<file path="src/rtl/srm_mem_pkg.sv">
// Shared types and widths for the SRM external memory controller.
package srm_mem_pkg;
  localparam int SRM_ADDR_W = 22;
  localparam int SRM_DATA_W = 32;

  typedef enum logic [1:0] {
    IDLE   = 2'd0,
    ACCESS = 2'd1,
    DONE   = 2'd2
  } mem_state_t;

  // Wait counter must hold WAIT_STATES; never narrower than one bit.
  function automatic int cnt_width(input int ws);
    return (ws < 1) ? 1 : $clog2(ws + 1);
  endfunction
endpackage

</file>
<file path="src/rtl/srm_wait_cnt.sv">
// Loadable down-counter that stops at zero; zero flag marks terminal count.
module srm_wait_cnt #(
  parameter int WIDTH = 2
) (
  input  logic             clk,
  input  logic             rst_b,
  input  logic             load,
  input  logic [WIDTH-1:0] load_val,
  input  logic             dec,
  output logic [WIDTH-1:0] count,
  output logic             zero
);

  always_ff @(posedge clk) begin
    if (!rst_b) begin
      count <= '0;
    end else if (load) begin
      count <= load_val;
    end else if (dec && (count != '0)) begin
      count <= count - 1'b1;
    end
  end

  assign zero = (count == '0);

endmodule

</file>
<file path="src/rtl/srm_mem_ctrl.sv">
// SRAM-style memory controller: one word per request, programmable wait states.
//
//  state  | meaning
//  IDLE   | waiting for mr; accepts a request and latches address/data/direction
//  ACCESS | strobes active, wait counter running; read data captured on the last cycle
//  DONE   | strobes released, En high for one cycle so the core consumes the result
module srm_mem_ctrl
  import srm_mem_pkg::*;
#(
  parameter int ADDR_W      = SRM_ADDR_W,
  parameter int DATA_W      = SRM_DATA_W,
  parameter int WAIT_STATES = 2
) (
  input  logic              clk,
  input  logic              Res,
  input  logic              mr,
  input  logic              mem_we,
  input  logic [ADDR_W-1:0] Address,
  input  logic [DATA_W-1:0] D_out,
  output logic [DATA_W-1:0] D_in,
  output logic              En,
  output logic [ADDR_W-1:0] ext_addr,
  output logic [DATA_W-1:0] ext_wdata,
  input  logic [DATA_W-1:0] ext_rdata,
  output logic              ext_cs_n,
  output logic              ext_oe_n,
  output logic              ext_we_n
);

  localparam int CNT_W = cnt_width(WAIT_STATES);
  localparam logic [CNT_W-1:0] WS_LOAD = CNT_W'(WAIT_STATES);

  mem_state_t       state;
  logic             we_q;
  logic [CNT_W-1:0] cnt;
  logic             cnt_zero;
  logic             start;

  assign start = (state == IDLE) && mr;

  srm_wait_cnt #(.WIDTH(CNT_W)) u_wait_cnt (
    .clk      (clk),
    .rst_b    (Res),
    .load     (start),
    .load_val (WS_LOAD),
    .dec      (state == ACCESS),
    .count    (cnt),
    .zero     (cnt_zero)
  );

  // Strobes are registered on entry to / exit from ACCESS so they track the state exactly.
  always_ff @(posedge clk) begin
    if (!Res) begin
      state     <= IDLE;
      D_in      <= '0;
      ext_addr  <= '0;
      ext_wdata <= '0;
      we_q      <= 1'b0;
      ext_cs_n  <= 1'b1;
      ext_oe_n  <= 1'b1;
      ext_we_n  <= 1'b1;
    end else begin
      case (state)
        IDLE: begin
          if (mr) begin
            ext_addr  <= Address;
            ext_wdata <= D_out;
            we_q      <= mem_we;
            ext_cs_n  <= 1'b0;
            ext_oe_n  <= mem_we;
            ext_we_n  <= ~mem_we;
            state     <= ACCESS;
          end
        end
        ACCESS: begin
          if (cnt_zero) begin
            if (!we_q) D_in <= ext_rdata;
            ext_cs_n <= 1'b1;
            ext_oe_n <= 1'b1;
            ext_we_n <= 1'b1;
            state    <= DONE;
          end
        end
        DONE:    state <= IDLE;
        default: state <= IDLE;
      endcase
    end
  end

  assign En = (state == DONE) || ((state == IDLE) && !mr);

endmodule
</file>
<file path="config.mk">
export PLATFORM = ihp-sg13g2
export DESIGN_NAME = srm_mem_ctrl
export DESIGN_NICKNAME = d
export VERILOG_FILES = /design/src/rtl/srm_mem_pkg.sv /design/src/rtl/srm_wait_cnt.sv /design/src/rtl/srm_mem_ctrl.sv
export SDC_FILE = /design/constraint.sdc
export NUM_CORES = 1
export LEC_CHECK = 0
export BUFFER_PORTS_ARGS = -buffer_cell sg13g2_buf_4
export CAP_MARGIN = 25
export CORE_MARGIN = 25
export CORE_UTILIZATION = 45
export CTS_CLUSTER_DIAMETER = 40
export CTS_CLUSTER_SIZE = 8
export DETAILED_ROUTE_END_ITERATION = 8
export PLACE_DENSITY = 0.77
export SLEW_MARGIN = 0
export SYNTH_ARGS = -nofsm -noshare
export SYNTH_HDL_FRONTEND = slang
export SYNTH_HIERARCHICAL = 1
export SYNTH_SLANG_ARGS = --single-unit
</file>
<file path="constraint.sdc">
create_clock -name clk -period 1.1 [get_ports clk]
set_clock_uncertainty 0.2 [all_clocks]
set_input_delay 0 -clock clk [delete_from_list [all_inputs] [get_ports clk]]
set_output_delay 0 -clock clk [all_outputs]
set_load 0.1 [all_outputs]
</file>
==> impl_metrics.json <==
{
  "outcome": "finished with violations",
  "violations": "hold timing, fanout limit, setup timing",
  "finalCritPeriodShare": 1.08,
  "yosysWarningCount": 4,
  "drive_gt1_frac": 0.323,
  "syn_area_per_cell_um2": 17.7,
  "netlist_area_um2": 7910,
  "p_leak_uw": 0.354,
  "wl_metal3_um": 9030,
  "cp-start-kind": "flop",
  "use_metal2": 0.283,
  "cts_tree": "done",
  "htree_levels": 4,
  "power.density_nw_per_um2": 655,
  "cpMostUsedCell": "buf_8",
  "die_x_um": 183,
  "rsz0062_at_grt": "yes",
  "finalHoldViolCount": 21,
  "endpoint_kind": "flop",
  "grt_overflow": 0,
  "cp_slowest_cell": "dfrbpq_2",
  "synth_comb_area_leader": "compound AO/OA/AOI/OAI gates",
  "vdd_drop_max_mv": 7.19,
  "worstPathMaxFanout": 8,
  "drtAntennaViolNets": 0,
  "syn_inst": 446,
  "multiInputGateArea_um2": 2720,
  "synth-xor-area-share": 0,
  "final_common_cell": "buf_4",
  "core_um2": 17000,
  "grt_usage": 0.0973,
  "yosys.area_share.simple": 0.124,
  "start_util": 0.466,
  "cts.sinks": 94,
  "drv_slew": 0,
  "grt_use_metal4": 0,
  "grt_pass1_wl_um": 36400,
  "finalWeightedCongestion": 0.586,
  "final_cell_mix": "buf_4, tiehi, dfrbpq_1, o21ai_1, dlygate4sd3_1",
  "antenna_cells": 0,
  "clkPwrFrac": 0.212,
  "required_ps": 1110,
  "busiest_layer": "Metal2",
  "cp_num_buf_inv": 4,
  "grt_max_degree": 17,
  "cts-root-buf": "buf_4",
  "dieArea_um2": 33300,
  "drv_cap": 0,
  "cp_cell_sequence": "buf_1 -> nand2b_1 -> buf_8 -> buf_8 -> buf_8 -> o21ai_1 -> a21oi_1",
  "vias_per_cell": 5.62,
  "tightest_slew_ps": 205,
  "routed_wl_um": 25000,
  "synthMuxAreaShare": 0,
  "finalSetupViolCount": 56,
  "area_growth_pct": 77.3,
  "ys_seq_elements": 94,
  "die_h_um": 183,
  "hold_slack_ps": -172,
  "p_int_uw": 6940,
  "pwr-share-seq": 0.540,
  "path_class": "flop to flop",
  "layout_min_cycle_time_ps": 1190,
  "clk_latency_ps": 330,
  "drt-metal2-wl_um": 15400,
  "max_freq_ghz": 0.841,
  "first_pass_iters": 4,
  "port_buffers": 179,
  "cts_made_buffers": 17,
  "route.metal4.wl_um": 626,
  "synth_cell_types": 21,
  "grtUsagemetal3": 0.125,
  "ios": 180,
  "final_area_um2": 14000,
  "wl_per_cell_um": 28.7,
  "antenna_found_initial": 0,
  "comb_power_share": 0.248,
  "drtIter0Drc": 314,
  "power.switching_uw": 2250,
  "rows": 34,
  "tns_ps": -1520,
  "synth_compound_area_frac": 0.215,
  "fillers": 556,
  "ys_seq_area_frac": 0.582,
  "max-slew-margin-rel": 0.918,
  "taps": 0,
  "drc": 0,
  "max_stage_delay_ps": 190,
  "worst_hold_path_type": "input pin to flop",
  "fin_ws_ps": -88.5,
  "switching_share": 0.245,
  "placed_cell_area_um2": 11600,
  "grt_pass1_vias": 4929,
  "clk_pin_slew_ps": 40,
  "hpwl_um": 17300,
  "crit_family": "buffers and inverters",
  "synthFlopType": "dfrbpq_1",
  "clk_path_buf_depth": 2,
  "drv_fanout": 1,
  "via_count": 4903,
  "nets": 962,
  "regArea_um2": 4610,
  "arrival_ps": 1200
}
## Yosys cell counts, types with 3 or more instances
master | count | area (um2)
dfrbpq_1 | 94 | 4600
a21oi_1 | 91 | 826
o21ai_1 | 91 | 826
nand3_1 | 87 | 789
buf_1 | 17 | 123
buf_2 | 17 | 154
buf_8 | 9 | 212
nor2_1 | 6 | 43.5
buf_4 | 5 | 72.6
nand2b_1 | 5 | 45.4
nor2b_1 | 5 | 45.4
inv_1 | 3 | 16.3
## state kept, by name (all words and copies together) (netlist names)
| name | flops |
|---|---|
| we_q | 1 |
| ext_addr | 22 |
| ext_we_n | 1 |
| ext_oe_n | 1 |
| state | 2 |
| ext_wdata | 32 |
| D_in | 32 |
| ext_cs_n | 1 |
| u_wait_cnt/count | 2 |
## layer usage
layer   vias up  share of wire
Metal1     2431              -
Metal2     2327           0.61
Metal3      145           0.36
Metal4        0          0.025
Metal5        -              0
## power by group through the flow
stage          registers [uW]  logic (uW)  clock network, uW
6_report                 4960        2280               1950
5_1_grt                  4970        2380               2100
4_1_cts                  4950        2130               1980
3_5_place_dp             5000        1830                  0
3_3_place_gp             4990        1800                  0
2_1_floorplan            5630         521                  0
## area by class of cell
type                            count  share of cell area
Clock buffer                       17              0.0279
Sequential cell                    94               0.329
Inverter                            6             0.00310
Clock inverter                      2            0.000776
Timing Repair Buffer              362               0.396
Multi-Input combinational cell    295               0.194
Tie cell                           96              0.0497
## stage by stage
| stage | utilization | cells | worst slack [ps] | power (uW) |
|---|---|---|---|---|
| finish | 0.827 | 872 | -88.5 | 9180 |
| global route | 0.827 | 872 | -180 | 9450 |
| CTS | 0.810 | 868 | -96.5 | 9050 |
| detailed placement | 0.684 | 751 | -95.9 | 6830 |
| global placement | 0.684 | 751 | -44.7 | 6790 |
| floorplan | - | 539 | 4.87 | 6150 |
## what timing repair did
action                                  CTS  global route
hold buffers                             88             2
pin swaps                                12            58
resized for setup                        27            37
hold endpoints to repair                 94            27
endpoints found under the setup margin   59            89
setup buffers                            10             2
## final timing paths
check               startpoint      endpoint  slack, ps  cells after the start
setup / recovery      state[1]   ext_addr[1]        -90                      7
hold / removal              mr      ext_we_n       -170                      4
setup reg to reg      state[1]   ext_addr[1]        -90                      7
hold reg to reg   ext_wdata[0]  ext_wdata[0]        110                      2
## worst register-to-register path, stage by stage, from the launching register on
cell and delay [ps]:
dfrbpq_2 190, buf_1 80, nand2b_1 110, buf_8 100, buf_8 80, buf_8 80, o21ai_1 130, a21oi_1 100
## cells by family after synthesis
| logic type | Yosys count |
|---|---|
| other | 3 |
| AND/OR/NAND/NOR | 109 |
| flip-flops | 94 |
| buffers and inverters | 54 |
| AO/OA/AOI/OAI | 186 |
Power figures use the tool's default switching activity.
